This design was run with modified .lib files in place of the original ASAP7 PDK's. Gate delays, capacitances and power were changed (see the excerpt below), so these are not the results of the original ASAP7. The PDK's .lef, .gds and wire RC files are unchanged.

**src/rtl/mem_access_arbiter_if.sv**
```systemverilog
// Request/response bundle for one requester of the data-memory arbiter.
interface mem_req_if;
    logic        valid;
    logic        ready;
    logic        we;
    logic [2:0]  funct3;
    logic [31:0] addr;
    logic [31:0] wdata;
    logic        rvalid;
    logic [31:0] rdata;
    logic        err;

    modport master (
        output valid, we, funct3, addr, wdata,
        input  ready, rvalid, rdata, err
    );

    modport slave (
        input  valid, we, funct3, addr, wdata,
        output ready, rvalid, rdata, err
    );
endinterface

```
**src/rtl/mem_access_arbiter.sv**
```systemverilog
// Two-port load/store front end for a four-bank byte-enabled data memory:
// priority arbitration with starvation relief, lane alignment and load extension.
module mem_access_arbiter #(
    parameter int unsigned ADDRESS_WIDTH = 4,
    parameter int unsigned STARVE_LIMIT  = 4
) (
    input  logic                     clk,
    input  logic                     rst,
    mem_req_if.slave                 a,
    mem_req_if.slave                 b,
    output logic [3:0]               mem_byteEnable,
    output logic [ADDRESS_WIDTH-1:0] mem_addr,
    output logic [31:0]              mem_din,
    input  logic [31:0]              mem_dout
);
    localparam int unsigned CNT_W = $clog2(STARVE_LIMIT + 1);

    logic [CNT_W-1:0] starve_q, starve_d;
    logic             grant_a, grant_b, granted;
    logic             sel_we;
    logic [2:0]       sel_f3;
    logic [31:0]      sel_addr, sel_wdata;
    logic [1:0]       off;
    logic             req_err;

    logic             rsp_valid_q, rsp_valid_d;
    logic             rsp_port_q, rsp_port_d;
    logic             rsp_load_q, rsp_load_d;
    logic [2:0]       rsp_f3_q, rsp_f3_d;
    logic [1:0]       rsp_off_q, rsp_off_d;
    logic             rsp_err_q, rsp_err_d;

    logic [7:0]       lane_byte;
    logic [15:0]      lane_half;
    logic [31:0]      load_data;
    logic             rsp_live, rv_a, rv_b, rd_ok;

    // Grant, starvation tracking and granted-request mux
    always_comb begin
        grant_b   = b.valid && (!a.valid || (starve_q == CNT_W'(STARVE_LIMIT)));
        grant_a   = a.valid && !grant_b;
        granted   = (grant_a || grant_b) && !rst;
        a.ready   = grant_a && !rst;
        b.ready   = grant_b && !rst;
        starve_d  = (a.valid && b.valid && grant_a) ? starve_q + CNT_W'(1) : '0;
        sel_we    = grant_b ? b.we     : a.we;
        sel_f3    = grant_b ? b.funct3 : a.funct3;
        sel_addr  = grant_b ? b.addr   : a.addr;
        sel_wdata = grant_b ? b.wdata  : a.wdata;
        off       = sel_addr[1:0];
    end

    // Illegal funct3, store of an unsigned type, misalignment or address beyond the memory
    always_comb begin
        req_err = (sel_f3 == 3'b011) || (sel_f3[2:1] == 2'b11)
               || (sel_we && sel_f3[2])
               || ((sel_f3[1:0] == 2'b01) && sel_addr[0])
               || ((sel_f3[1:0] == 2'b10) && (off != 2'b00))
               || ((sel_addr >> (ADDRESS_WIDTH + 2)) != 32'd0);
    end

    // Memory-side drive: only legal stores ever assert byte enables
    always_comb begin
        mem_byteEnable = 4'b0000;
        mem_addr       = '0;
        mem_din        = '0;
        if (granted) begin
            mem_addr = sel_addr[ADDRESS_WIDTH+1:2];
            if (sel_we && !req_err) begin
                case (sel_f3[1:0])
                    2'b00: begin
                        mem_byteEnable = 4'b0001 << off;
                        mem_din        = {4{sel_wdata[7:0]}};
                    end
                    2'b01: begin
                        mem_byteEnable = 4'b0011 << off;
                        mem_din        = {2{sel_wdata[15:0]}};
                    end
                    default: begin
                        mem_byteEnable = 4'b1111;
                        mem_din        = sel_wdata;
                    end
                endcase
            end
        end
    end

    always_comb begin
        rsp_valid_d = granted;
        rsp_port_d  = grant_b;
        rsp_load_d  = !sel_we;
        rsp_f3_d    = sel_f3;
        rsp_off_d   = off;
        rsp_err_d   = req_err;
    end

    always_ff @(posedge clk) begin
        if (rst) begin
            starve_q    <= '0;
            rsp_valid_q <= 1'b0;
            rsp_port_q  <= 1'b0;
            rsp_load_q  <= 1'b0;
            rsp_f3_q    <= 3'b000;
            rsp_off_q   <= 2'b00;
            rsp_err_q   <= 1'b0;
        end else begin
            starve_q    <= starve_d;
            rsp_valid_q <= rsp_valid_d;
            rsp_port_q  <= rsp_port_d;
            rsp_load_q  <= rsp_load_d;
            rsp_f3_q    <= rsp_f3_d;
            rsp_off_q   <= rsp_off_d;
            rsp_err_q   <= rsp_err_d;
        end
    end

    // Response: select the addressed lane of the returning word and extend it
    always_comb begin
        lane_byte = mem_dout[{rsp_off_q, 3'b000} +: 8];
        lane_half = rsp_off_q[1] ? mem_dout[31:16] : mem_dout[15:0];
        case (rsp_f3_q[1:0])
            2'b00:   load_data = {{24{lane_byte[7] & ~rsp_f3_q[2]}}, lane_byte};
            2'b01:   load_data = {{16{lane_half[15] & ~rsp_f3_q[2]}}, lane_half};
            default: load_data = mem_dout;
        endcase
        rsp_live = rsp_valid_q && !rst;
        rv_a     = rsp_live && !rsp_port_q;
        rv_b     = rsp_live && rsp_port_q;
        rd_ok    = rsp_load_q && !rsp_err_q;
        a.rvalid = rv_a;
        b.rvalid = rv_b;
        a.err    = rv_a && rsp_err_q;
        b.err    = rv_b && rsp_err_q;
        a.rdata  = (rv_a && rd_ok) ? load_data : 32'd0;
        b.rdata  = (rv_b && rd_ok) ? load_data : 32'd0;
    end
endmodule

```
**src/flat_wrapper.sv**
```systemverilog
// flat-port wrapper written by rule: the top's interface ports become plain ports
module mem_access_arbiter_flat 
#(
    parameter int unsigned ADDRESS_WIDTH = 4,
    parameter int unsigned STARVE_LIMIT  = 4
)
  (clk, rst, mem_byteEnable, mem_addr, mem_din, mem_dout, a_valid, a_we, a_funct3, a_addr, a_wdata, a_ready, a_rvalid, a_rdata, a_err, b_valid, b_we, b_funct3, b_addr, b_wdata, b_ready, b_rvalid, b_rdata, b_err);
  mem_req_if a_i ();
  mem_req_if b_i ();
  input  logic clk;
  input  logic rst;
  output logic [3:0] mem_byteEnable;
  output logic [ADDRESS_WIDTH-1:0] mem_addr;
  output logic [31:0] mem_din;
  input  logic [31:0] mem_dout;
  input wire logic [$bits(a_i.valid)-1:0] a_valid;
  input wire logic [$bits(a_i.we)-1:0] a_we;
  input wire logic [$bits(a_i.funct3)-1:0] a_funct3;
  input wire logic [$bits(a_i.addr)-1:0] a_addr;
  input wire logic [$bits(a_i.wdata)-1:0] a_wdata;
  output wire logic [$bits(a_i.ready)-1:0] a_ready;
  output wire logic [$bits(a_i.rvalid)-1:0] a_rvalid;
  output wire logic [$bits(a_i.rdata)-1:0] a_rdata;
  output wire logic [$bits(a_i.err)-1:0] a_err;
  input wire logic [$bits(b_i.valid)-1:0] b_valid;
  input wire logic [$bits(b_i.we)-1:0] b_we;
  input wire logic [$bits(b_i.funct3)-1:0] b_funct3;
  input wire logic [$bits(b_i.addr)-1:0] b_addr;
  input wire logic [$bits(b_i.wdata)-1:0] b_wdata;
  output wire logic [$bits(b_i.ready)-1:0] b_ready;
  output wire logic [$bits(b_i.rvalid)-1:0] b_rvalid;
  output wire logic [$bits(b_i.rdata)-1:0] b_rdata;
  output wire logic [$bits(b_i.err)-1:0] b_err;
  assign a_i.valid = a_valid;
  assign a_i.we = a_we;
  assign a_i.funct3 = a_funct3;
  assign a_i.addr = a_addr;
  assign a_i.wdata = a_wdata;
  assign a_ready = a_i.ready;
  assign a_rvalid = a_i.rvalid;
  assign a_rdata = a_i.rdata;
  assign a_err = a_i.err;
  assign b_i.valid = b_valid;
  assign b_i.we = b_we;
  assign b_i.funct3 = b_funct3;
  assign b_i.addr = b_addr;
  assign b_i.wdata = b_wdata;
  assign b_ready = b_i.ready;
  assign b_rvalid = b_i.rvalid;
  assign b_rdata = b_i.rdata;
  assign b_err = b_i.err;
  mem_access_arbiter #(.ADDRESS_WIDTH(ADDRESS_WIDTH), .STARVE_LIMIT(STARVE_LIMIT)) u_core (.clk(clk), .rst(rst), .a(a_i), .b(b_i), .mem_byteEnable(mem_byteEnable), .mem_addr(mem_addr), .mem_din(mem_din), .mem_dout(mem_dout));
endmodule
```
**config.mk**
```make
export PLATFORM = asap7
export DESIGN_NAME = mem_access_arbiter_flat
export DESIGN_NICKNAME = d
export VERILOG_FILES = /design/src/rtl/mem_access_arbiter_if.sv /design/src/rtl/mem_access_arbiter.sv /design/src/flat_wrapper.sv
export SDC_FILE = /design/constraint.sdc
export NUM_CORES = 1
export LEC_CHECK = 0
export BUFFER_PORTS_ARGS = -buffer_cell BUFx2_ASAP7_75t_R
export CORE_UTILIZATION = 38
export CORNER = TC
export DETAILED_ROUTE_END_ITERATION = 8
export PLACE_DENSITY_LB_ADDON = 0.2
export RECOVER_POWER = 25
export SYNTH_ARGS = -nofsm -noshare
export SYNTH_HDL_FRONTEND = slang
export SYNTH_SLANG_ARGS = --single-unit
export TC_NLDM_LIB_FILES = /design/modified/asap7sc7p5t_AO_RVT_TT_nldm_211120.lib /design/modified/asap7sc7p5t_INVBUF_RVT_TT_nldm_220122.lib /design/modified/asap7sc7p5t_OA_RVT_TT_nldm_211120.lib /design/modified/asap7sc7p5t_SIMPLE_RVT_TT_nldm_211120.lib /design/modified/asap7sc7p5t_SEQ_RVT_TT_nldm_220123.lib
```
**constraint.sdc**
```tcl
# times in ps, capacitances in fF
create_clock -name clk -period 410 [get_ports clk]
set_input_delay 102.5 -clock clk [delete_from_list [all_inputs] [get_ports clk]]
set_output_delay 102.5 -clock clk [all_outputs]
set_load 2 [all_outputs]
```
**asap7_excerpts/config.mk**
```make
# Some lines of asap7/config.mk
# The design's config.mk overrides what is set with ?=.
export DONT_USE_CELLS          = *x1p*_ASAP7* *xp*_ASAP7*
export DONT_USE_CELLS          += SDF* ICG*
export IO_PLACER_H             ?= M4
export IO_PLACER_V             ?= M5
export MIN_ROUTING_LAYER       ?= M2
export MIN_CLK_ROUTING_LAYER   ?= M4
export MAX_ROUTING_LAYER       ?= M7
```
**asap7_excerpts/tech.lef**
```lef
# Some lines of asap7/lef/asap7_tech_1x_201209.lef
LAYER M2
  TYPE ROUTING ;
  DIRECTION HORIZONTAL ;
  WIDTH 0.018 ;
  PITCH 0.045 0.036 ;
END M2
LAYER M3
  TYPE ROUTING ;
  DIRECTION VERTICAL ;
  PITCH 0.036 ;
  WIDTH 0.018 ;
END M3
LAYER M4
  TYPE ROUTING ;
  DIRECTION HORIZONTAL ;
  PITCH 0.048 ;
  WIDTH 0.024 ;
END M4
LAYER M5
  TYPE ROUTING ;
  DIRECTION VERTICAL ;
  PITCH 0.048 ;
  WIDTH 0.024 ;
END M5
LAYER M6
  TYPE ROUTING ;
  DIRECTION HORIZONTAL ;
  PITCH 0.064 ;
  WIDTH 0.032 ;
END M6
LAYER M7
  TYPE ROUTING ;
  DIRECTION VERTICAL ;
  PITCH 0.064 ;
  WIDTH 0.032 ;
  TYPE ROUTING ;
  DIRECTION VERTICAL ;
END M7
# Some lines of asap7/lef/asap7sc7p5t_28_R_1x_220121a.lef
SITE asap7sc7p5t
  CLASS CORE ;
  SIZE 0.054 BY 0.270 ;
END asap7sc7p5t
```
**asap7_excerpts/setRC.tcl**
```tcl
# Some lines of asap7/setRC.tcl
# Resistance in kohm and capacitance in fF, per um of wire. Final timing uses extracted values instead.
set_layer_rc -layer M2 -resistance 4.62311E-02 -capacitance 1.84542E-01
set_layer_rc -layer M3 -resistance 3.63251E-02 -capacitance 1.53955E-01
set_layer_rc -layer M4 -resistance 2.03083E-02 -capacitance 1.89434E-01
set_layer_rc -layer M5 -resistance 1.93005E-02 -capacitance 1.71593E-01
set_layer_rc -layer M6 -resistance 1.18619E-02 -capacitance 1.76146E-01
set_layer_rc -layer M7 -resistance 1.25311E-02 -capacitance 1.47030E-01
set_wire_rc -signal -resistance 3.23151E-02 -capacitance 1.73323E-01
set_wire_rc -clock -resistance 5.13971E-02 -capacitance 1.44549E-01
```
**asap7_excerpts/modified/cells.lib**
```liberty
/* modified .lib (not the original values) */
/* An excerpt, not the whole library; the values are the modified ones that the flow read. Cells:
   for some kinds of gate, the type with the most instances after synthesis. Some cells of the worst
   setup path after layout are included. Delay tables are given for some arcs of that path, cut to
   the rows and columns near its slews and loads. Where several tables fit an arc's edges, the
   slowest sets its delay; tables that set no delay on this path are left out. Further tables are
   examples, with their first few index points only. All files have the units and conditions of the
   first. Other cells, attributes and tables are omitted. */
/* /design/modified/asap7sc7p5t_AO_RVT_TT_nldm_211120.lib (modified) */
library (asap7sc7p5t_AO_RVT_TT_nldm_211120) {
  delay_model : table_lookup;
  capacitive_load_unit (1,ff);
  leakage_power_unit : "1pW";
  time_unit : "1ps";
  voltage_unit : "1V";
  nom_voltage : 0.7;
  lu_table_template (delay_template_7x7_x1) {
    variable_1 : input_net_transition;
    variable_2 : total_output_net_capacitance;
  }
  cell (AO21x1_ASAP7_75t_R) {
    area : 0.08748;
    leakage_power () {
      value : 94.6397;
    }
    pin (Y) {
      direction : output;
      function : "(A1 * A2) + (B)";
    }
    pin (A1) {
      direction : input;
      capacitance : 0.544905;
    }
    pin (A2) {
      direction : input;
      capacitance : 0.55862;
    }
    pin (B) {
      direction : input;
      capacitance : 0.559322;
    }
  }
  cell (AO32x2_ASAP7_75t_R) {
    area : 0.13122;
    pin (Y) {
      direction : output;
      function : "(A1 * A2 * A3) + (B1 * B2)";
      timing () {
        related_pin : "A3";
        timing_sense : positive_unate;
        timing_type : combinational;
        when : "(A1 * A2 * B1 * !B2)";
        cell_fall (delay_template_7x7_x1) {
          index_1 ("5, 10, 20");
          index_2 ("2.88, 5.76");
          values ( \
            "36.1559, 41.8642", \
            "37.4109, 43.1189", \
            "39.759, 45.4629" \
          );
        }
      }
    }
    pin (A1) {
      direction : input;
      capacitance : 0.498231;
    }
    pin (A2) {
      direction : input;
      capacitance : 0.408323;
    }
    pin (A3) {
      direction : input;
      capacitance : 0.454715;
    }
    pin (B1) {
      direction : input;
      capacitance : 0.435575;
    }
    pin (B2) {
      direction : input;
      capacitance : 0.393317;
    }
  }
}
/* /design/modified/asap7sc7p5t_INVBUF_RVT_TT_nldm_220122.lib (modified) */
library (asap7sc7p5t_INVBUF_RVT_TT_nldm_211120) {
  lu_table_template (delay_template_7x7_x1) {
    variable_1 : input_net_transition;
    variable_2 : total_output_net_capacitance;
  }
  cell (BUFx2_ASAP7_75t_R) {
    area : 0.0729;
    leakage_power () {
      value : 147.34;
    }
    pin (Y) {
      direction : output;
      function : "A";
    }
    pin (A) {
      direction : input;
      capacitance : 0.486194;
    }
  }
  cell (BUFx6f_ASAP7_75t_R) {
    area : 0.1458;
    pin (Y) {
      direction : output;
      function : "A";
      timing () {
        related_pin : "A";
        timing_sense : positive_unate;
        timing_type : combinational;
        cell_fall (delay_template_7x7_x1) {
          index_1 ("20, 40");
          index_2 ("2.88, 5.76");
          values ( \
            "23.3864, 25.8268", \
            "30.0011, 32.5625" \
          );
        }
      }
    }
    pin (A) {
      direction : input;
      capacitance : 1.09461;
    }
  }
  cell (INVx1_ASAP7_75t_R) {
    area : 0.04374;
    leakage_power () {
      value : 47.5777;
    }
    pin (Y) {
      direction : output;
      function : "!A";
      timing () {
        related_pin : "A";
        timing_sense : negative_unate;
        timing_type : combinational;
        cell_rise (delay_template_7x7_x1) {
          index_1 ("5, 10, 20");
          index_2 ("0.72, 1.44");
          values ( \
            "10.0154, 14.2698", \
            "12.6141, 16.8431", \
            "16.8101, 22.1395" \
          );
        }
      }
    }
    pin (A) {
      direction : input;
      capacitance : 0.613729;
    }
  }
}
/* /design/modified/asap7sc7p5t_OA_RVT_TT_nldm_211120.lib (modified) */
library (asap7sc7p5t_OA_RVT_TT_nldm_211120) {
  lu_table_template (delay_template_7x7_x1) {
    variable_1 : input_net_transition;
    variable_2 : total_output_net_capacitance;
  }
  power_lut_template (power_template_7x7_x1) {
    variable_1 : input_transition_time;
    variable_2 : total_output_net_capacitance;
  }
  cell (OA21x2_ASAP7_75t_R) {
    area : 0.10206;
    leakage_power () {
      value : 168.931;
    }
    pin (Y) {
      direction : output;
      function : "(A1 * B) + (A2 * B)";
      internal_power () {
        related_pin : "B";
        when : "(!A1 * A2)";
        rise_power (power_template_7x7_x1) {
          index_1 ("5, 10");
          index_2 ("1.44, 2.88, 5.76");
          values ( \
            "0.193944, 0.203316, 0.212825", \
            "0.189809, 0.198899, 0.208651" \
          );
        }
      }
    }
    pin (A1) {
      direction : input;
      capacitance : 0.582418;
    }
    pin (A2) {
      direction : input;
      capacitance : 0.614136;
    }
    pin (B) {
      direction : input;
      capacitance : 0.601287;
    }
  }
  cell (OAI21x1_ASAP7_75t_R) {
    area : 0.11664;
    pin (Y) {
      direction : output;
      function : "(!A1 * !A2) + (!B)";
      timing () {
        related_pin : "B";
        timing_sense : negative_unate;
        timing_type : combinational;
        when : "(!A1 * A2)";
        cell_rise (delay_template_7x7_x1) {
          index_1 ("10, 20");
          index_2 ("0.72, 1.44, 2.88");
          values ( \
            "6.53818, 7.93382, 10.4414", \
            "8.65194, 10.5578, 13.6639" \
          );
        }
      }
    }
    pin (A1) {
      direction : input;
      capacitance : 1.16802;
    }
    pin (A2) {
      direction : input;
      capacitance : 1.00012;
    }
    pin (B) {
      direction : input;
      capacitance : 1.31322;
    }
  }
}
/* /design/modified/asap7sc7p5t_SIMPLE_RVT_TT_nldm_211120.lib (modified) */
library (asap7sc7p5t_SIMPLE_RVT_TT_nldm_211120) {
  lu_table_template (delay_template_7x7_x1) {
    variable_1 : input_net_transition;
    variable_2 : total_output_net_capacitance;
  }
  power_lut_template (power_template_7x7_x1) {
    variable_1 : input_transition_time;
    variable_2 : total_output_net_capacitance;
  }
  cell (AND2x2_ASAP7_75t_R) {
    area : 0.08748;
    leakage_power () {
      value : 166.262;
    }
    pin (Y) {
      direction : output;
      function : "(A * B)";
      internal_power () {
        related_pin : "B";
        rise_power (power_template_7x7_x1) {
          index_1 ("5, 10, 20");
          index_2 ("1.44, 2.88, 5.76");
          values ( \
            "0.169844, 0.177533, 0.185407", \
            "0.166564, 0.174168, 0.182222", \
            "0.160654, 0.165068, 0.172092" \
          );
        }
      }
    }
    pin (A) {
      direction : input;
      capacitance : 0.381828;
    }
    pin (B) {
      direction : input;
      capacitance : 0.415794;
    }
  }
  cell (AND5x2_ASAP7_75t_R) {
    area : 0.2916;
    pin (Y) {
      direction : output;
      function : "(A * B * C * D * E)";
      timing () {
        related_pin : "A";
        timing_sense : positive_unate;
        timing_type : combinational;
        cell_rise (delay_template_7x7_x1) {
          index_1 ("20, 40, 80");
          index_2 ("5.76, 11.52");
          values ( \
            "40.4328, 52.373", \
            "45.1759, 57.1168", \
            "51.7069, 63.9881" \
          );
        }
      }
    }
    pin (A) {
      direction : input;
      capacitance : 0.787958;
    }
    pin (B) {
      direction : input;
      capacitance : 0.749687;
    }
    pin (C) {
      direction : input;
      capacitance : 0.772476;
    }
    pin (D) {
      direction : input;
      capacitance : 0.748618;
    }
    pin (E) {
      direction : input;
      capacitance : 0.738598;
    }
  }
  cell (NAND2x1_ASAP7_75t_R) {
    area : 0.08748;
    leakage_power () {
      value : 124.08;
    }
    pin (Y) {
      direction : output;
      function : "(!A) + (!B)";
      timing () {
        related_pin : "A";
        timing_sense : negative_unate;
        timing_type : combinational;
        cell_rise (delay_template_7x7_x1) {
          index_1 ("5, 10");
          index_2 ("0.72, 1.44, 2.88");
          values ( \
            "13.6978, 17.6105, 25.2421", \
            "15.9621, 20.0033, 27.6094" \
          );
        }
      }
    }
    pin (A) {
      direction : input;
      capacitance : 0.81195;
    }
    pin (B) {
      direction : input;
      capacitance : 0.812071;
    }
  }
  cell (NOR2x1_ASAP7_75t_R) {
    area : 0.08748;
    leakage_power () {
      value : 64.8296;
    }
    pin (Y) {
      direction : output;
      function : "(!A * !B)";
      timing () {
        related_pin : "A";
        timing_sense : negative_unate;
        timing_type : combinational;
        cell_rise (delay_template_7x7_x1) {
          index_1 ("5, 10, 20");
          index_2 ("0.72, 1.44, 2.88");
          values ( \
            "8.73638, 11.3774, 16.5801", \
            "10.1517, 12.8136, 18.0434", \
            "12.3989, 15.3609, 20.6188" \
          );
        }
      }
    }
    pin (A) {
      direction : input;
      capacitance : 0.761034;
    }
    pin (B) {
      direction : input;
      capacitance : 0.773057;
    }
  }
  cell (OR4x1_ASAP7_75t_R) {
    area : 0.10206;
    leakage_power () {
      value : 79.0559;
    }
    pin (Y) {
      direction : output;
      function : "(A) + (B) + (C) + (D)";
      timing () {
        related_pin : "B";
        timing_sense : positive_unate;
        timing_type : combinational;
        cell_fall (delay_template_7x7_x1) {
          index_1 ("5, 10, 20");
          index_2 ("0.72, 1.44, 2.88, 5.76");
          values ( \
            "26.7836, 29.9569, 35.1144, 43.7201", \
            "27.5771, 30.7585, 35.9027, 44.5113", \
            "29.2783, 32.4513, 37.5949, 46.2102" \
          );
        }
      }
    }
    pin (A) {
      direction : input;
      capacitance : 0.631946;
    }
    pin (B) {
      direction : input;
      capacitance : 0.584966;
    }
    pin (C) {
      direction : input;
      capacitance : 0.580644;
    }
    pin (D) {
      direction : input;
      capacitance : 0.601266;
    }
  }
  cell (XOR2x2_ASAP7_75t_R) {
    area : 0.16038;
    leakage_power () {
      value : 349.371;
    }
    pin (Y) {
      direction : output;
      function : "(A * !B) + (!A * B)";
      timing () {
        related_pin : "A";
        timing_sense : positive_unate;
        timing_type : combinational;
        when : "!B";
        cell_rise (delay_template_7x7_x1) {
          index_1 ("5, 10, 20");
          index_2 ("1.44, 2.88, 5.76");
          values ( \
            "32.0283, 37.4601, 46.7694", \
            "33.7055, 39.1337, 48.4428", \
            "36.8155, 42.2183, 51.495" \
          );
        }
      }
    }
    pin (A) {
      direction : input;
      capacitance : 0.828753;
    }
    pin (B) {
      direction : input;
      capacitance : 0.874828;
    }
  }
}
/* /design/modified/asap7sc7p5t_SEQ_RVT_TT_nldm_220123.lib (modified) */
library (asap7sc7p5t_SEQ_RVT_TT_nldm_220123) {
  lu_table_template (delay_template_7x7) {
    variable_1 : input_net_transition;
    variable_2 : total_output_net_capacitance;
  }
  power_lut_template (passive_power_template_7x1) {
    variable_1 : input_transition_time;
  }
  cell (DFFHQNx1_ASAP7_75t_R) {
    area : 0.2916;
    leakage_power () {
      value : 170.005;
    }
    pin (QN) {
      direction : output;
      function : "IQN";
      timing () {
        related_pin : "CLK";
        timing_sense : non_unate;
        timing_type : rising_edge;
        cell_rise (delay_template_7x7) {
          index_1 ("5, 10");
          index_2 ("0.72, 1.44");
          values ( \
            "42.197, 46.5827", \
            "43.7502, 48.1407" \
          );
        }
      }
    }
    pin (CLK) {
      direction : input;
      capacitance : 0.460494;
      internal_power () {
        when : "(!D * !QN)";
        fall_power (passive_power_template_7x1) {
          index_1 ("5, 10");
          values ( \
            "0.682866, 0.678782" \
          );
        }
      }
    }
    pin (D) {
      direction : input;
      capacitance : 0.542057;
    }
    ff (IQN,IQNN) {
      clocked_on : "CLK";
      next_state : "!D";
    }
  }
}
```
Results with the modified .lib:
Word-level counts from Yosys, hierarchy flattened:

Index checks and enable logic that the tools add are counted.
W data, S select, Z words.

* $mul: 0
* bitwise logic cells: 4
* multiplexer cells: 15
* order comparisons: 0
* reduce and logical (&&, ||, !) cells: 38
* shifts and indexed selects: 3
* div/mod/pow operators: 0
* $add $sub $neg: 1
* eq/ne operators: 6

Operator list (count)
* $mux W32: 6
* $pmux W32 S2: 2
* $reduce_bool A32 Y1: 1
* $shiftx A32 B6 Y8: 1
* $logic_and A1 B1 Y1: 19
* $mux W16: 1
* $mux W4: 3
* $pmux W4 S2: 1
* $logic_not A1 Y1: 7
* $logic_or A1 B1 Y1: 7
* $eq A2 B1 Y1 const B: 2
* $eq A2 B2 Y1 const B: 2
* $logic_not A2 Y1: 2
* $shl A1 B2 Y4 const A: 1
* $shl A2 B2 Y4 const A: 1
* $add A3 B1 Y3 const B: 1
* $eq A3 B2 Y1 const B: 1
* $eq A3 B3 Y1 const B: 1
* $mux W3: 1
* $and A1 B1 Y1: 2
* $not A1 Y1: 2
* $reduce_bool A2 Y1: 1
* $reduce_or A2 Y1: 1
* $mux W1: 1

* input port bits: 172
* output and inout bits: 110
* register bits: 12
* memories: 0
* RAM bits: 0
* bits in read-only memories: 0
* latch bits: 0

Logic depth before layout (Yosys ltp):

* depth after elaboration: 14
* mapped depth: 9
* depth with buffers taken out: 6

Least setup slack after synthesis:

Ideal clock, no wire load.

* path type: input -> output
* start point: input b_valid
* end point: output mem_din[17]
* path buffers: 3
* data required time: 307.5 ps
* arrival time: 319.8 ps
* stages on the path: 9
* setup slack: -12.3 ps
* path through: AND2x2 -> AO32x1 -> BUFx6f -> BUFx6f -> OR4x1 -> OAI21x1 -> AND5x2 -> BUFx6f -> OA211x2

* longest elaborated chain between the ends: 12
* elaborated cells between the ends (all ways): 29

Ends and longest elaborated chain
* start, declared: line flat_wrapper.sv:25 `input wire logic [$bits(b_i.valid)-1:0] b_valid;`
* $logic_and A1 B1 Y1 *: line mem_access_arbiter.sv:40 `grant_b = b.valid && (!a.valid || (starve_q == CNT_W'(STARVE_LIMIT)));`
* $mux W3: line mem_access_arbiter.sv:47 `sel_f3 = grant_b ? b.funct3 : a.funct3;`
* $eq A3 B2 Y1 or $eq A2 B2 Y1 (tied branches): line mem_access_arbiter.sv:55 `req_err = (sel_f3 == 3'b011) || (sel_f3[2:1] == 2'b11)`
* $logic_or A1 B1 Y1: line mem_access_arbiter.sv:55
* $logic_or A1 B1 Y1: line mem_access_arbiter.sv:56 `|| (sel_we && sel_f3[2])`
* $logic_or A1 B1 Y1: line mem_access_arbiter.sv:57 `|| ((sel_f3[1:0] == 2'b01) && sel_addr[0])`
* $logic_or A1 B1 Y1: line mem_access_arbiter.sv:58 `|| ((sel_f3[1:0] == 2'b10) && (off != 2'b00))`
* $logic_or A1 B1 Y1: line mem_access_arbiter.sv:59 `|| ((sel_addr >> (ADDRESS_WIDTH + 2)) != 32'd0);`
* $logic_not A1 Y1: line mem_access_arbiter.sv:69 `if (sel_we && !req_err) begin`
* $logic_and A1 B1 Y1: line mem_access_arbiter.sv:69
* $mux W32: line mem_access_arbiter.sv:69
* $mux W32 *: line mem_access_arbiter.sv:67 `if (granted) begin`
* end, declared: line flat_wrapper.sv:14 `output logic [31:0] mem_din;`

Mark *: on every way between the ends. The rest lies on a longest branch, timed or not.

Final worst setup path:

* start point: input b_valid
* end point: output mem_din[24]

Same word-level chain as after synthesis.

Use of the excerpt's cells after synthesis:

Cells by type
* AND2x2: count 121, total area 10.585 µm²
* OA21x2: count 53, total area 5.409 µm²
* AO21x1: count 39, total area 3.412 µm²
* BUFx2: count 32, total area 2.333 µm²
* INVx1: count 24, total area 1.050 µm²
* NAND2x1: count 13, total area 1.137 µm²
* DFFHQNx1: count 12, total area 3.499 µm²
* OR4x1: count 11, total area 1.123 µm²
* NOR2x1: count 6, total area 0.525 µm²
* BUFx6f: count 5, total area 0.729 µm²
* OAI21x1: count 5, total area 0.583 µm²
* XOR2x2: count 2, total area 0.321 µm²
* AND5x2: count 1, total area 0.292 µm²
* other types (15): count 112, total area 13.414 µm²
* all cells: count 436, total area 44.411 µm²

Cell delays on the worst setup path of the routed design:

Extracted parasitics: loads include the wires, and delays are computed at the effective capacitance, not at the whole load.

* path type: input -> output
* input arrival: 102.5 ps

Arc by arc
* BUFx12f: timing arc A -> Y, edge in and out fall -> fall, input wire delay 0.1 ps, input transition 0.4 ps, output load 2.67 fF, arc delay 14.6 ps, arrival at the output 117.2 ps
* AND2x4: timing arc B -> Y, edge in and out fall -> fall, input wire delay 0.2 ps, input transition 7.1 ps, output load 1.46 fF, arc delay 15.9 ps, arrival at the output 133.3 ps
* AO32x2: timing arc A3 -> Y, edge in and out fall -> fall, input wire delay 0.1 ps, input transition 6.9 ps, output load 4.49 fF, arc delay 39.6 ps, arrival at the output 173.0 ps
* BUFx6f: timing arc A -> Y, edge in and out fall -> fall, input wire delay 0.4 ps, input transition 23.1 ps, output load 3.32 fF, arc delay 24.7 ps, arrival at the output 198.1 ps
* OR4x1: timing arc B -> Y, edge in and out fall -> fall, input wire delay 0.2 ps, input transition 9.6 ps, output load 1.51 fF, arc delay 30.9 ps, arrival at the output 229.1 ps
* OAI21x1: timing arc B -> Y, edge in and out fall -> rise, input wire delay 0.2 ps, input transition 15.6 ps, output load 1.83 fF, arc delay 10.1 ps, arrival at the output 239.4 ps
* AND5x2: timing arc A -> Y, edge in and out rise -> rise, input wire delay 0.2 ps, input transition 26.1 ps, output load 5.17 fF, arc delay 40.4 ps, arrival at the output 280.0 ps
* BUFx3: timing arc A -> Y, edge in and out rise -> rise, input wire delay 0.7 ps, input transition 30.2 ps, output load 5.34 fF, arc delay 31.7 ps, arrival at the output 312.4 ps
* OA21x2: timing arc B -> Y, edge in and out rise -> rise, input wire delay 0.5 ps, input transition 22.8 ps, output load 0.69 fF, arc delay 20.5 ps, arrival at the output 333.5 ps
* BUFx2: timing arc A -> Y, edge in and out rise -> rise, input wire delay 0.1 ps, input transition 7.8 ps, output load 2.52 fF, arc delay 22.5 ps, arrival at the output 356.1 ps

* arrival time: 356.4 ps
* data required time: 307.5 ps
* setup slack: -48.9 ps

Results with the modified .lib:
==> results.tsv <==
stage	metric	value	unit
routing	wire length per cell	2.207	um
routing	Vias	5640	
outcome	status	finished with violations	
timing	fin crit share	1.119	
final_layout	Multi-input gate area	37.30	um^2
final_layout	Sequential Area	3.499	um^2
timing	Final Hold Fails	0	
timing	Final Critical Period	458.9	ps
pwr	pwr dens	3106	nW/um^2
critical_path	CP Launch Type	input port	
floorplan	die area	164.1	um^2
timing	final worst slack	-48.94	ps
outcome	failing checks	negative setup slack	
critical_path	CP max FO	6	
synthesis	Post-Syn Area per Cell	0.1019	um^2
cts	CTS max path bufs	2	
cts	H-tree depth	1	
global_routing	M2 GRT Util	0.2294	
final_layout	Final Util	0.6776	
global_routing	vias in the first global route	5518	
final_layout	most frequent cells in the layout	221 x BUFx2, 118 x AND2x2, 76 x BUFx6f	
synthesis	largest family of logic cells by synthesized area	simple AND/OR/NAND/NOR gates	
cts	CTS Root Cell	BUFx4	
synthesis	register bit total from synthesis	12	
routing	via density per instance	6.803	
timing	Max Clock Freq	2.179	GHz
critical_path	crit path DAT	356	ps
routing	Post-route DRC	0	
timing	Worst Skew	2.294	ps
timing	relative slew slack	0.7840	
pwr	leakage	101.1	nW
global_routing	gr ovfl total	0	
synthesis	Yosys cell types	28	
critical_path	worst path cell trace	BUFx12f > AND2x4 > AO32x2 > BUFx6f > OR4x1 > OAI21x1 > AND5x2 > BUFx3 > OA21x2 > BUFx2	
global_routing	M4 Usage GRT	0.07943	
routing	Routed Antenna Nets	0	
final_layout	diode count	0	
synthesis	adder-cell share of the synthesized area	0	
synthesis	synthesized area	44.41	um^2
synthesis	simple-gate area share of the yosys netlist	0.4166	
synthesis	xor/xnor cell area share of the yosys netlist	0.007223	
global_routing	M3 Use GR	0.2671	
placed_design	gp weighted congestion	0.6321	
floorplan	die span in y	12.81	um
cts	CTS buffer count	3	
placed_design	HPWL Detailed	1.497	mm
timing	Final Max Slew Viols	0	
synthesis	Synth Instances	436	
synthesis	Post-Syn Nets	608	
cts	Clock Sinks	12	
final_layout	Fillers	602	
critical_path	Crit. End Element	output pin	
timing	Tightest Pin Transition	69.12	ps
timing	endpoints failing setup	49	
final_layout	Nets	924	
routing	DR pass1 iterations	4	
timing	RSZ-0062 raised after global routing	true	
global_routing	largest net degree at the start of global routing	33	
placed_design	PortBufs	281	
global_routing	first-pass GRT wire length	2.695	mm
critical_path	Setup CP Type	in -> out	
floorplan	CORE AREA	113.2	um^2
floorplan	Die W	12.81	um
placed_design	dpl ws	-69.03	ps
cts	Worst-Skew Late Latency	53	ps
floorplan	total I/O pin count	282	
critical_path	crit-path leading delay family	buffers and inverters	
pwr	Max IR drop VDD	0.001743	V
final_layout	most common cell after layout, fill and taps aside	BUFx2	
floorplan	Starting Density	0.3925	
routing	initial detailed-routing violation count	106	
cts	Worst-path clk slew	17	ps
final_layout	Synth-to-Final Area Change	72.65	%
job	Max Cap Viol	0	
final_layout	share of cells above drive strength 1	0.7590	
critical_path	Worst path slowest cell	AND5x2	
synthesis	compound-cell area share of the yosys netlist	0.4048	
worst_hold_path	Hold WC Path Type	in -> reg	
global_routing	Total GRT Usage	0.1257	
critical_path	CP bufs+invs	4	
pwr	Total Power	238.1	uW
routing	drt total wl	1.830	mm
synthesis	Ys Warns	1	
synthesis	register area share after synthesis	0.07879	
global_routing	Top Usage Layer GRT	M3	
critical_path	crit-path max cell delay	40	ps
floorplan	Cell Rows	39	
critical_path	Crit path required time	308	ps
cts	CTS tree	done	
final cells by class:
class                           count  share of cell area
Multi-Input combinational cell    364              0.4864
Sequential cell                    12             0.04564
Tap cell                           78             0.02966
Inverter                           24             0.01426
Clock buffer                        4            0.005514
Timing Repair Buffer              347              0.4185
routing by layer:
layer / routed length [um] / up-vias
M1: - / 2195
M2: 544 / 2808
M3: 879 / 526
M4: 317 / 111
M5: 88 / 0
M6: 0 / 0
M7: 0 / -
worst min-delay path, stage by stage:
cell and delay (ps):
BUFx2 17, BUFx3 19, AOI21x1 7
worst paths after layout:
check	startpoint	cells past startpoint	to	slack [ps]
max	b_valid	10	mem_din[24]	-49
min	rst	3	u_core.rsp_err_q	80
min reg2reg	u_core.starve_q[2]	2	u_core.starve_q[0]	86
max reg2reg	u_core.starve_q[2]	7	u_core.rsp_f3_q[1]	165
Yosys cell counts, drive strengths merged:
master	instances	area share
AND2	129	0.26
AND3	20	0.039
AND4	1	0.0023
AND5	1	0.0066
AO21	39	0.077
AO211	1	0.0053
AO22	12	0.035
AO221	21	0.069
AO32	4	0.011
AOI21	4	0.011
AOI22	3	0.0098
BUF	37	0.069
DFFHQN	12	0.079
INV	24	0.024
NAND2	13	0.026
NOR2	6	0.012
NOR3	1	0.0036
OA21	53	0.12
OA211	17	0.045
OA222	2	0.0079
OAI21	5	0.013
OR2	7	0.014
OR3	8	0.016
OR4	11	0.025
OR5	3	0.0079
XOR2	2	0.0072
registers in the layout, summed over array words and instances (netlist names):
signal	flops
u_core.rsp_err_q	1
u_core.rsp_valid_q	1
u_core.rsp_off_q	2
u_core.rsp_load_q	1
u_core.starve_q	3
u_core.rsp_f3_q	3
u_core.rsp_port_q	1
power by group:
part | switching, mW | internal (mW)
clock | 0.0109 | 0.0228
sequential | 0.00111 | 0.0431
combinational | 0.0567 | 0.103
total | 0.0687 | 0.169
through the flow:
stage	TNS (ps)	cells	hold slack [ps]	instance area, um^2
floorplan	-258.4	436	72.36	44.48
finish	-1593	829	80.34	76.68
CTS	-1555	827	80.45	75.73
detailed placement	-2398	813	86.12	69.63
global placement	-2241	813	84.95	69.63
global route	-2052	829	80.86	76.68
cell families after synthesis:
logic type | after synthesis
DFF | 12
buffers and inverters | 61
xor gates and xnor gates | 2
and+or+nand+nor | 200
AOI/OAI and AO/OA | 161
what timing repair did:
item	4_1_cts	5_1_grt
pin swaps	12	19
hold buffers	0	0
setup buffers	6	1
setup endpoints to repair	76	83
gates resized for setup	145	21
cloned	4	2
Power figures use the tool's default switching activity.
